$ cat src/rtl/fifo_stream_reader.sv
// Drain stage for a registered-read FIFO: 3-entry skid buffer presenting words on a valid/ready stream.
// Optional handshake counter output xfer_cnt is built when FIFO_RD_XFER_CNT_EN is defined.
module fifo_stream_reader #(
    parameter int DATA_WIDTH = 8
) (
    input  logic                  clk,
    input  logic                  rst,
    input  logic                  fifo_empty,
    output logic                  fifo_r_en,
    input  logic [DATA_WIDTH-1:0] fifo_data,
    output logic                  m_valid,
    input  logic                  m_ready,
    output logic [DATA_WIDTH-1:0] m_data
`ifdef FIFO_RD_XFER_CNT_EN
    ,
    output logic [15:0]           xfer_cnt
`endif
);

    localparam int DEPTH = 3;

    logic [1:0]            occ;
    logic [1:0]            occ_next;
    logic                  inflight;
    logic [1:0]            head;
    logic [1:0]            tail;
    logic [DATA_WIDTH-1:0] buf_mem [DEPTH];
    logic [2:0]            committed;
    logic                  pop;
    logic                  capture;

    function automatic logic [1:0] ptr_inc(input logic [1:0] p);
        return (p == 2'd2) ? 2'd0 : p + 2'd1;
    endfunction

    // Words already buffered plus the one arriving next cycle; issuing only while this
    // is <= 2 is what keeps a capture from ever landing on a full buffer.
    assign committed = {1'b0, occ} + {2'b0, inflight};
    assign fifo_r_en = rst & ~fifo_empty & (committed <= 3'd2);

    assign capture = inflight;
    assign m_valid = (occ != 2'd0);
    assign pop     = m_valid & m_ready;

    // NOTE: every combinational output gets a default first, so no path leaves it unassigned and no latch is inferred.
    always_comb begin
        occ_next = occ;
        occ_next = occ + {1'b0, capture} - {1'b0, pop};
    end

    always_comb begin
        m_data = buf_mem[0];
        case (head)
            2'd1:    m_data = buf_mem[1];
            2'd2:    m_data = buf_mem[2];
            default: m_data = buf_mem[0];
        endcase
    end

    // NOTE: sequential state uses non-blocking assignments only, so every register samples pre-edge values.
    always_ff @(posedge clk or negedge rst) begin
        if (!rst) begin
            occ      <= 2'd0;
            inflight <= 1'b0;
            head     <= 2'd0;
            tail     <= 2'd0;
        end else begin
            occ      <= occ_next;
            inflight <= fifo_r_en;
            if (capture) tail <= ptr_inc(tail);
            if (pop)     head <= ptr_inc(head);
        end
    end

    // NOTE: the buffer is deliberately reset so m_data reads 0 out of reset; it is only three words wide.
    always_ff @(posedge clk or negedge rst) begin
        if (!rst) begin
            for (int i = 0; i < DEPTH; i++) buf_mem[i] <= '0;
        end else begin
            for (int i = 0; i < DEPTH; i++) begin
                if (capture && (tail == 2'(i))) buf_mem[i] <= fifo_data;
            end
        end
    end

`ifdef FIFO_RD_XFER_CNT_EN
    logic [15:0] xfer_cnt_q;

    always_ff @(posedge clk or negedge rst) begin
        if (!rst)     xfer_cnt_q <= 16'h0000;
        else if (pop) xfer_cnt_q <= xfer_cnt_q + 16'h0001;
    end

    assign xfer_cnt = xfer_cnt_q;
`endif

endmodule

$ cat config.mk
export PLATFORM = asap7
export DESIGN_NAME = fifo_stream_reader
export DESIGN_NICKNAME = d
export VERILOG_FILES = /design/src/rtl/fifo_stream_reader.sv
export SDC_FILE = /design/constraint.sdc
export NUM_CORES = 1
export LEC_CHECK = 0
export BUFFER_PORTS_ARGS = -buffer_cell BUFx2_ASAP7_75t_R
export CORE_MARGIN = 1.2
export CORE_UTILIZATION = 40
export CORNER = TC
export DETAILED_ROUTE_END_ITERATION = 10
export GPL_ROUTABILITY_DRIVEN = 0
export PLACE_DENSITY = 0.7
export SYNTH_ARGS = -nofsm -noshare
export SYNTH_HDL_FRONTEND = slang
export SYNTH_SLANG_ARGS = --single-unit
$ cat constraint.sdc
# times in ps, capacitances in fF
create_clock -name clk -period 310 [get_ports clk]
set_clock_uncertainty 20 [all_clocks]
set_input_delay 46.5 -clock clk [delete_from_list [all_inputs] [get_ports clk]]
set_output_delay 46.5 -clock clk [all_outputs]
set_load 2 [all_outputs]
==> results of run 1 <==
==> synthesized netlist by cell type <==
master	number
INVx4_ASAP7_75t_R	1
TIEHIx1_ASAP7_75t_R	1
OR2x2_ASAP7_75t_R	1
AND3x1_ASAP7_75t_R	3
OR3x1_ASAP7_75t_R	2
INVx1_ASAP7_75t_R	26
AND4x1_ASAP7_75t_R	10
OA21x2_ASAP7_75t_R	13
OAI21x1_ASAP7_75t_R	5
INVx3_ASAP7_75t_R	1
NAND2x1_ASAP7_75t_R	12
XNOR2x2_ASAP7_75t_R	1
OA211x2_ASAP7_75t_R	9
AOI21x1_ASAP7_75t_R	3
AO21x1_ASAP7_75t_R	26
OR4x1_ASAP7_75t_R	16
BUFx12f_ASAP7_75t_R	1
BUFx2_ASAP7_75t_R	4
BUFx6f_ASAP7_75t_R	6
NOR2x1_ASAP7_75t_R	8
DFFASRHQNx1_ASAP7_75t_R	31
BUFx3_ASAP7_75t_R	5
==> sequential cells by signal, indices dropped and copies added, names as in the netlist <==
| register | count |
|---|---|
| head | 2 |
| buf_mem | 24 |
| tail | 2 |
| occ | 2 |
| capture | 1 |
==> power by group through the flow <==
stage,logic [uW],registers [uW],clock network (uW)
finish,315,235,74.4
CTS,303,235,75.9
global placement,295,238,0
floorplan,270,228,0
global route,332,238,80.3
detailed placement,298,238,0
==> metal layers <==
layer	wire length (um)	global-route usage, %
M7	0	0
M4	32	1.80
M5	16	1.98
M6	0	0
M3	248	11.3
M2	177	12.0
==> worst paths after layout <==
check	startpoint	to
setup reg to reg	tail[1]	buf_mem[3]
max in group asynchronous	rst	buf_mem[4]
hold / removal	fifo_data[5]	buf_mem[21]
min in group asynchronous	rst	buf_mem[14]
hold reg to reg	buf_mem[8]	buf_mem[8]
setup / recovery	head[0]	m_data[5]
==> cell usage in the layout, fill, tap and decap left out, types with 5 or more instances in the layout <==
cell | Yosys | final
DFFASRHQNx1_ASAP7_75t_R | 31 | 31
TIEHIx1_ASAP7_75t_R | 1 | 31
BUFx2_ASAP7_75t_R | 4 | 27
AO21x1_ASAP7_75t_R | 26 | 26
INVx1_ASAP7_75t_R | 26 | 25
OR4x1_ASAP7_75t_R | 16 | 16
OA21x2_ASAP7_75t_R | 13 | 13
NAND2x1_ASAP7_75t_R | 12 | 12
BUFx3_ASAP7_75t_R | 5 | 11
AND4x1_ASAP7_75t_R | 10 | 10
OA211x2_ASAP7_75t_R | 9 | 9
NOR2x1_ASAP7_75t_R | 8 | 8
OAI21x1_ASAP7_75t_R | 5 | 5
==> through the flow <==
step                      setup WS, ps  area [um2]  total power, uW
after floorplan                   73.5        26.9              498
after global routing             -16.0        30.3              650
final                            -5.30        30.3              624
after CTS                        -5.27        29.9              614
after detailed placement          43.0        29.0              536
after global placement            47.2        29.0              533
==> kinds of logic after synthesis <==
group / count (synthesis) / synth area share [%]
flip-flops: 31 / 45.8
buffers and inverters: 44 / 12.3
XOR/XNOR: 1 / 0.626
AND/OR/NAND/NOR: 52 / 19.2
other: 1 / 0.171
AO/OA/AOI/OAI: 56 / 21.8
==> tightest hold or removal path, delay by kind of cell <==
family / cells / cell delay (ps)
AOI/OAI and AO/OA: 1 / 17
and+or+nand+nor: 1 / 17
buffers and inverters: 1 / 17
==> layout make-up <==
cell class / count / area [um2]
flip-flops and latches: 31 / 11.8
repair buffers: 33 / 2.77
tie cells: 31 / 1.36
fillers: 365 / 31.9
clock buffers: 8 / 0.714
well taps: 58 / 1.69
multi-input cells: 109 / 10.7
inverters: 28 / 1.31
==> what timing repair did <==
item | in CTS | in global routing
endpoints found under the setup margin | 6 | 8
gates resized for setup | 5 | 5
hold buffers | 2 | 0
endpoints found under the hold margin | 7 | 0
cloned | 0 | 1
setup buffers | 0 | 1
pin swaps | 1 | 0
==> results, run 1 <==
- Static timing analysis puts the maximum clock frequency at 3170 MHz.
- Sorting the synthesized cells by area gives the leading types as DFFASRHQNx1_ASAP7_75t_R 46%, AO21x1_ASAP7_75t_R 8.9%, OR4x1_ASAP7_75t_R 6.4%.
- The routed layout has 1858 vias.
- The starting density of the core is 41.2%.
- The die covers 108 um2.
- The utilization of the core after routing is 48.7%.
- The first-pass GRT wire length is 791 um.
- The tree is rooted in a BUFx2_ASAP7_75t_R.
- The maximum clock path buffer count is 2.
- The count of standard-cell rows is 29.
- The detailed-routing iteration count for the pre-antenna-repair pass is 2.
- Together, buffers and inverters on the worst path number 2.
- The path class of the lowest-slack min-delay path is in -> reg.
- The number of design rule violations left after detail routing is 0.
- The maximum number of pins on one net before global-route repair is 32.
- The analysis attributes to net switching a power of 235 uW.
- The CTS H-tree depth is 2.
- 0 antenna diodes ended up in the layout.
- The portion of total power attributed to combinational logic is 50.5%.
- After layout, the worst setup slack is -5.30 ps.
- The checks that failed: setup timing.
- After detailed routing, the average wire length per cell comes to 1.59 um.
- Setup repair after global routing could not meet its margin everywhere.
- In the final layout, the share of cells above drive strength 1 is 28.3%.
- The clock slew at the register clock pins of the worst setup and hold paths is 29 ps.
- In this run the horizontal extent of the chip is 10.4 um.
- The total count of hold-check failures in the final report is 0.
- The wire-length estimate of the detail-placed layout is 327 um.
- The synthesized area per cell is 0.139 um2.
- Summed over all layers, the routed wires come to 474 um.
- The kind of cell adding the most delay to the critical path is flip-flops.
- The final-layout setup total negative slack is -25.7 ps.
- The max-slew violation count was 0.
- The CTS buffer count is 5.
- The slew of the pin with the lowest slew margin is 97.2 ps.
- The residual overflow from global routing is 0.
- The part of the power in the clock network is 11.9%.
- The total power density per cell area is 20600 nW/um2.
- The total of buffers placed on input and output ports is 21.
- The kind of end point of the critical path is an output port.
- The region available for standard cell placement spans 62.2 um2.
- The mean number of vias per cell is 6.23.
- The final number of setup-violating endpoints is 7.
- The number of global-route vias before repair was 1734.
- The post-synthesis cell area is 25.6 um2.
- Summed over all instances, the cell type with the most area after synthesis is DFFASRHQNx1_ASAP7_75t_R.
- The worst-case hold slack is 8.92 ps.
- For this run, the post-layout net count is 251.
- The sequential area share after synthesis is 45.8%.
- The run finished, with violations left.
- Counting tap cells, the placed design contains a total of 286 instances.
- In this run, synthesis produced a sequential element count of 31.
- The critical path's slowest cell is DFFASRHQNx1_ASAP7_75t_R.
- Walking the worst path, the cells encountered are BUFx10 -> NAND2x1 -> OA211x2 -> AO21x1 -> BUFx2.
- STA classifies the critical path startpoint as a flop.
- Once layout is complete, the cells apart from fillers number 298.
- The number of distinct standard cells referenced by the synthesized netlist is 22.
- Internal power comes to 390 uW.
- The first-iteration detailed-routing DRC count is 81.
- The arrival time of the worst setup path is 249 ps.
- Counting buffers and inverters, the worst setup path is 5 cells deep.
- For this run, the number of Yosys warnings is 1.
- The number of cells on the worst reg-to-reg path is 3.
- The proportion of netlist area held by the largest area contributor is 45.8%.
- The tool flagged a number of max-cap violations equal to 0.
- Global routing used 5.56% of the available tracks across all layers.
- The register-to-register path setup slack is 43 ps.
- The max-slew headroom at the worst pin is 69.6%.
- The shortest clock period the worst path allows after layout is 315 ps.
- Of the total power, the share spent switching nets is 37.6%.
- Dividing the final minimum period by the clock period gives 102%.
- In this design, the stage delay of the slowest critical-path cell is 67 ps.
- Synthesis produced 185 cells.
- The die boundary height is 10.4 um.
- The insertion delay of the later-clocked pin in the worst-skew pair is 50 ps.
- The clock net in this run drives a total of 31 sinks.
- The I/O pin count is 22.
- The final antenna-violating net count is 0.
- Data on the critical path is required at its endpoint by 244 ps.
- For this design the static power due to leakage is 0.0193 uW.
- The class of the most critical setup path is reg -> out.
- The growth of design area from synthesis to finish is 18.1%.
- The TritonCTS clock tree is built.
- The share of total power dissipated in sequential elements is 37.6%.
- The peak supply drop is 3030 uV.
- In this run the worst path has a maximum fanout of 24.
- The count of cells along the worst hold path is 3.
No activity file was read; power rests on OpenSTA's default activity.
==> run 2, diff against run 1 <==
--- a/config.mk
+++ b/config.mk
@@ -6,6 +6,7 @@
 export NUM_CORES = 1
 export LEC_CHECK = 0
 export BUFFER_PORTS_ARGS = -buffer_cell BUFx2_ASAP7_75t_R
+export CORE_ASPECT_RATIO = 1.4
 export CORE_MARGIN = 1.2
 export CORE_UTILIZATION = 40
 export CORNER = TC
==> constraint.sdc (replaced) <==
# times in ps, capacitances in fF
create_clock -name clk -period 340 [get_ports clk]
set_clock_uncertainty 20 [all_clocks]
set_input_delay 51 -clock clk [delete_from_list [all_inputs] [get_ports clk]]
set_output_delay 51 -clock clk [all_outputs]
set_load 2 [all_outputs]
==> run 2 against run 1 <==
Clock power fell by 8.9%; largest cell class unchanged; largest power group unchanged; routed wire length grew 0.84%; the run now ends clean; critical path type unchanged; non-clock buffer count shrank 4.
==> results, run 2 (synthesized netlist as in run 1, its figures left out) <==
- The flow ran to the end, and the final reports show no timing, DRC or antenna violations.
- The CTS H-tree depth was 2 (unchanged).
- The number of global-route vias before repair is 1801 (+3.9%).
- The post-route clock period utilization is 95.3%.
- The global routing usage summed across all routing layers was 5.61% (+0.042 points).
- The clock net sink count is 31 (unchanged).
- The number of max-cap violations was 0 (unchanged).
- The die boundary height is 11.9 um (+14%).
- The number of cells on the worst reg-to-reg path is 3 (unchanged).
- The maximum number of pins on one net before global-route repair is 35 (+9.4%).
- The leakage power was 0.0185 uW (-4.3%).
- The launch point of the worst path is head[0].
- The worst endpoint required time came to 269 ps (+26 ps).
- The routed length on M4 came to 20 um (-38%).
- The first-pass GRT wire length is 783 um (-1.0%).
- The count of cells along the worst hold path is 3 (unchanged).
- The shortest clock period the worst path allows after layout is 324 ps.
- The insertion delay of the later-clocked pin in the worst-skew pair is 50 ps (about the same).
- The routed length per placed instance was 1.57 um (-1.1%).
- The die span in x is 9.17 um (-12%).
- In this run the worst hold path is classified as in -> reg.
- The max-slew headroom at the worst pin is 71.9% (+2.3 points).
- The clock slew at the register clock pins of the worst setup and hold paths is 28 ps (about the same).
- The number of filler cells placed in the layout is 368 (+0.82%).
- The mean number of vias per cell is 5.84 (-6.4%).
- The worst-case hold slack is 1.78 ps (-7.14 ps).
- The number of design rule violations left after detail routing is 0 (unchanged).
- The first-iteration detailed-routing DRC count is 54 (-33%).
- The via count is 1774 (-4.5%).
- The HPWL reported at the end of detailed placement is 349 um (+6.7%).
- The starting density of the core is 41.7% (+0.46 points).
- The count of standard-cell rows is 34 (+17%).
- The total of buffers placed on input and output ports is 21 (unchanged).
- The register with the highest flop count is buf_mem.
- The max-slew violation count is 0 (unchanged).
- The number of inserted diodes is 0 (unchanged).
- The core area is 61.5 um2 (-1.1%).
- The worst flop-to-flop path startpoint is capture.
- In the layout the commonest cells are 31 x DFFASRHQNx1_ASAP7_75t_R, 31 x TIEHIx1_ASAP7_75t_R, 29 x BUFx2_ASAP7_75t_R, 26 x INVx1_ASAP7_75t_R, 26 x AO21x1_ASAP7_75t_R.
- The total count of hold-check failures in the final report is 0 (unchanged).
- Timing would allow up to 3090 MHz.
- The CTS buffer count is 5 (unchanged).
- The total routed wirelength is 478 um (+0.84%).
- The total power density per cell area is 18400 nW/um2 (-11%).
- The final antenna-violating net count is 0 (unchanged).
- The detailed-routing wirelength on M2 is 161 um (-9.0%).
- The register-to-register path setup slack came to 64 ps (+21 ps).
- The final-layout setup total negative slack is 0 ps (+25.7 ps).
- The CTS root buffer is BUFx2_ASAP7_75t_R.
- The destination of the critical timing path is m_data[7].
- The fraction of layout cells with a size suffix above 1 is 26.7% (-1.6 points).
- The biggest fanout along the worst timing path was 34 (+42%).
- The critical path is of the reg -> out type.
- The I/O pin count is 22 (unchanged).
- The flip-flop count of the largest register after layout is 24 (unchanged).
- The residual overflow from global routing was 0 (unchanged).
- The maximum clock path buffer count is 2 (unchanged).
- The die area is 109 um2 (+0.51%).
- The slew of the pin with the lowest slew margin was 89.9 ps (-7.32 ps).
- The net total in the final layout is 247 (-1.6%).
- Setup repair after global routing left no endpoint under its margin.
- The peak supply drop was 2760 uV (-8.7%).
- STA classifies the critical path startpoint as a flop.
- The destination of the worst register-to-register timing path is buf_mem[3].
- The final number of setup-violating endpoints is 0 (-7).
- The arrival time of the worst setup path came to 253 ps (+4 ps).
- The TritonCTS clock tree is built.
- The M3 wire length is 273 um (+10%).
- The detailed-routing iteration count for the pre-antenna-repair pass came to 2 (unchanged).
- The growth of design area from synthesis to finish is 17.1%.
- The kind of end point of the critical path is an output port.
==> run 2: cell types whose count changed in the layout (fill, tap and decap cells not counted), sizes merged <==
cell  previous run  this run
BUF             41        37
==> run 2: metal layers <==
| metal | up-vias | share of wire [%] | global-route usage [%] |
|---|---|---|---|
| M1 | 700 | - | - |
| M7 | - | 0 | 0 |
| M5 | 0 | 4.6 | 2.32 |
| M4 | 17 | 4.2 | 1.21 |
| M6 | 0 | 0 | 0 |
| M2 | 1005 | 34 | 9.53 |
| M3 | 52 | 57 | 13.8 |
==> run 2: critical path, cell delays in order, from the launching register on <==
cell and delay, ps:
DFFASRHQNx1_ASAP7_75t_R 59, BUFx5_ASAP7_75t_R 46, NAND2x1_ASAP7_75t_R 13, OA211x2_ASAP7_75t_R 36, AO21x1_ASAP7_75t_R 24, BUFx2_ASAP7_75t_R 22
==> run 2: power breakdown <==
part / total [uW] / switching, uW / internal, uW
Sequential: 213 / 37.6 / 175
Clock: 67.8 / 34.9 / 32.9
Combinational: 270 / 138 / 132
==> run 2: cell type report <==
class	instances	area, um2	area share (%)
multi-input combinational	109	10.7	35.6
clock buffer	8	0.714	2.38
sequential	31	11.8	39.1
inverter	28	1.30	4.32
timing repair buffer	29	2.25	7.48
tie	31	1.36	4.52
tap	68	1.98	6.61
==> run 2: worst min path at each step <==
stage / start / endpoint / slack (ps)
after detailed placement: buf_mem[0] / buf_mem[0] / 38
after CTS: rst / capture / 2
after global placement: buf_mem[8] / buf_mem[8] / 38
after global routing: fifo_empty / capture / 0.4
after floorplan: rst / buf_mem[0] / 10
final: fifo_empty / capture / 2
==> run 2: repair_timing <==
item,4_1_cts,5_1_grt
hold endpoints to repair,0,1
hold buffers,0,1
setup endpoints to repair,0,8
gates resized for setup,0,3
setup buffers,0,0
==> run 2: metrics by stage <==
step	area [um2]	worst slack (ps)	std cells	power (uW)	utilization, %
6_report	30.0	16.0	304	551	48.8
5_1_grt	30.0	4.64	304	573	48.8
4_1_cts	29.9	1.74	303	551	48.7
3_5_place_dp	29.2	61.4	295	487	47.5
3_3_place_gp	29.2	64.1	295	484	47.5
2_1_floorplan	26.9	99.0	215	454	-
==> run 3, diff against run 2 <==
--- a/config.mk
+++ b/config.mk
@@ -13,6 +13,7 @@
 export DETAILED_ROUTE_END_ITERATION = 10
 export GPL_ROUTABILITY_DRIVEN = 0
 export PLACE_DENSITY = 0.7
+export RECOVER_POWER = 100
 export SYNTH_ARGS = -nofsm -noshare
 export SYNTH_HDL_FRONTEND = slang
 export SYNTH_SLANG_ARGS = --single-unit
==> run 3 against run 2 <==
Global-route usage unchanged; die area unchanged; sequential power about the same; fmax is essentially flat; sequential cell count is the same; first-iteration DRC count fell by 22%; sequential share of layout area grew 0.095 points; hold slack improved by 1.0 ps; largest power group unchanged; highest routed layer unchanged.
==> results, run 3 (synthesized netlist as in run 1, its figures left out) <==
- The flow ran to the end, and the final reports show no timing, DRC or antenna violations.
- The worst endpoint required time was 269 ps (about the same).
- The net total in the final layout is 247 (unchanged).
- The class of the most critical setup path is reg -> out.
- The flip-flop count of the largest register after layout came to 24 (unchanged).
- The most critical setup path has its startpoint at head[0].
- The finished layout cell area is 29.9 um2 (-0.24%).
- The maximum clock path buffer count is 2 (unchanged).
- The register-to-register path setup slack is 48 ps (-16 ps).
- The core area is 61.5 um2 (unchanged).
- The global routing usage summed across all routing layers is 5.61% (unchanged).
- The HPWL reported at the end of detailed placement is 349 um (unchanged).
- The shortest clock period the worst path allows after layout is 324 ps (-0.165 ps).
- The non-filler instance count after layout is 304 (unchanged).
- The worst setup path is captured at an output port.
- The total of buffers placed on input and output ports was 21 (unchanged).
- The die area is 109 um2 (unchanged).
- The clock net sink count is 31 (unchanged).
- The number of max-cap violations is 0 (unchanged).
- The combined flip-flop and latch cell area is 11.8 um2 (unchanged).
- The residual overflow from global routing is 0 (unchanged).
- The worst flop-to-flop path startpoint is tail[1].
- The peak supply drop is 2760 uV (about the same).
- The register with the highest flop count is buf_mem.
- The post-route clock period utilization is 95.2% (about the same).
- The die boundary height is 11.9 um (unchanged).
- The total count of hold-check failures in the final report was 0 (unchanged).
- The routed length on M4 is 18 um (-10%).
- The total power density per cell area is 18300 nW/um2 (about the same).
- The die span in x came to 9.17 um (unchanged).
- The max-slew headroom at the worst pin is 59.5% (-12 points).
- The max-slew violation count was 0 (unchanged).
- The final-layout setup total negative slack is 0 ps (unchanged).
- The path class of the lowest-slack min-delay path is in -> reg.
- The arrival time of the worst setup path came to 253 ps (about the same).
- Walking the worst path, the cells encountered are BUFx5 -> NAND2x1 -> OA211x2 -> AO21x1 -> BUFx2.
- The count of placed standard cells including taps came to 295 (unchanged).
- The slew of the pin with the lowest slew margin is 130 ps (+39.7 ps).
- The maximum clock frequency is 3090 MHz (about the same).
- The fraction of layout cells with a size suffix above 1 is 26.3% (-0.42 points).
- The routed length per placed instance is 1.58 um (+0.21%).
- The detailed-routing iteration count for the pre-antenna-repair pass came to 2 (unchanged).
- The growth of design area from synthesis to finish is 16.8%.
- TritonCTS built the clock tree.
- The detailed-routing wirelength on M2 is 164 um (+1.9%).
- The number of design rule violations left after detail routing came to 0 (unchanged).
- The final antenna-violating net count is 0 (unchanged).
- The library cells used most frequently in the layout, excluding fill and tap cells, are 31 x DFFASRHQNx1_ASAP7_75t_R, 31 x TIEHIx1_ASAP7_75t_R, 31 x BUFx2_ASAP7_75t_R, 27 x INVx1_ASAP7_75t_R, 26 x AO21x1_ASAP7_75t_R.
- The CTS buffer count is 5 (unchanged).
- The startpoint kind of the worst setup timing path is a flop.
- The number of filler cells placed in the layout is 369 (+0.27%).
- The final number of setup-violating endpoints is 0 (unchanged).
- The first-pass GRT wire length is 783 um (unchanged).
- The biggest fanout along the worst timing path is 34 (unchanged).
- The instance area at placement is 29.2 um2 (unchanged).
- The first-iteration detailed-routing DRC count is 42 (-22%).
- The critical path's slowest cell is DFFASRHQNx1_ASAP7_75t_R.
- The start point of the worst hold path is fifo_empty.
- The clock slew at the register clock pins of the worst setup and hold paths is 28 ps (about the same).
- The starting density of the core is 41.7% (unchanged).
- Setup repair after global routing left no endpoint under its margin.
- The total routed wirelength was 479 um (+0.21%).
- The CTS root buffer is BUFx2_ASAP7_75t_R.
- The count of standard-cell rows is 34 (unchanged).
- The M3 wire length is 273 um (unchanged).
- The CTS H-tree depth came to 2 (unchanged).
- The maximum number of pins on one net before global-route repair is 35 (unchanged).
- The delay of the slowest critical-path stage is 59 ps (about the same).
- The post-CTS setup buffer count is 0 (unchanged).
- The number of inserted diodes is 0 (unchanged).
- The mean number of vias per cell is 5.90 (+1.1%).
- The insertion delay of the later-clocked pin in the worst-skew pair is 50 ps (about the same).
- The area of the multi-input gates is 10.7 um2 (unchanged).
- The I/O pin count came to 22 (unchanged).
- The leakage power is 0.0183 uW (-0.94%).
- The number of global-route vias before repair was 1801 (unchanged).
- The via count is 1794 (+1.1%).
==> run 3: cell types whose count changed in the layout (fill, tap and decap cells not counted) <==
| cell | change |
|---|---|
| BUFx2_ASAP7_75t_R | +2 |
| INVx1_ASAP7_75t_R | +1 |
| BUFx3_ASAP7_75t_R | -2 |
| INVx4_ASAP7_75t_R | -1 |
==> run 3: per-stage QoR <==
step,hold slack [ps],power (uW),util [%],setup slack (ps)
floorplan,9.84,454,-,99.0
global placement,37.8,484,47.5,64.1
detailed placement,38.3,487,47.5,61.4
CTS,1.53,551,48.7,1.74
global route,0.357,571,48.7,4.64
finish,2.83,549,48.7,16.2
==> run 3: where the power goes <==
part / internal [uW] / switching (uW) / leakage (uW) / total (uW)
Clock: 32.9 / 34.6 / 0.000784 / 67.5
Combinational: 132 / 138 / 0.0121 / 270
Sequential: 175 / 36.7 / 0.00545 / 212
==> run 3: cell type report <==
cell class,instances,share of cell area [%]
Tap cell,68,6.62
Tie cell,31,4.53
Inverter,28,4.19
Multi-Input combinational cell,109,35.6
Timing Repair Buffer,29,7.40
Sequential cell,31,39.2
Clock buffer,8,2.39
==> run 3: worst paths after layout <==
path	to	depth (start not counted)
worst max-delay path	m_data[7]	5
worst min-delay path	capture	3
worst max register to register	buf_mem[3]	3
worst min register to register	buf_mem[0]	1
max in group asynchronous	head[1]	3
min in group asynchronous	buf_mem[6]	3
==> run 3: critical path: cells and delay by family, from the launching register on <==
kind	cells	cell delay [ps]
simple gates	1	13
flops	1	59
buf+inv	2	68
compound gates	2	60
==> run 3: routing by layer <==
layer  track usage [%]  share of wire (%)  vias to the layer above
M1                   -                  -                      700
M2                9.53                 34                     1021
M3                13.8                 57                       54
M4                1.21                3.8                       19
M5                2.32                4.6                        0
M6                   0                  0                        0
M7                   0                  0                        -
==> run 3: timing repair <==
item	in CTS	in global routing
setup endpoints to repair	0	8
resized for setup	0	3
hold buffers	0	1
endpoints found under the hold margin	0	1
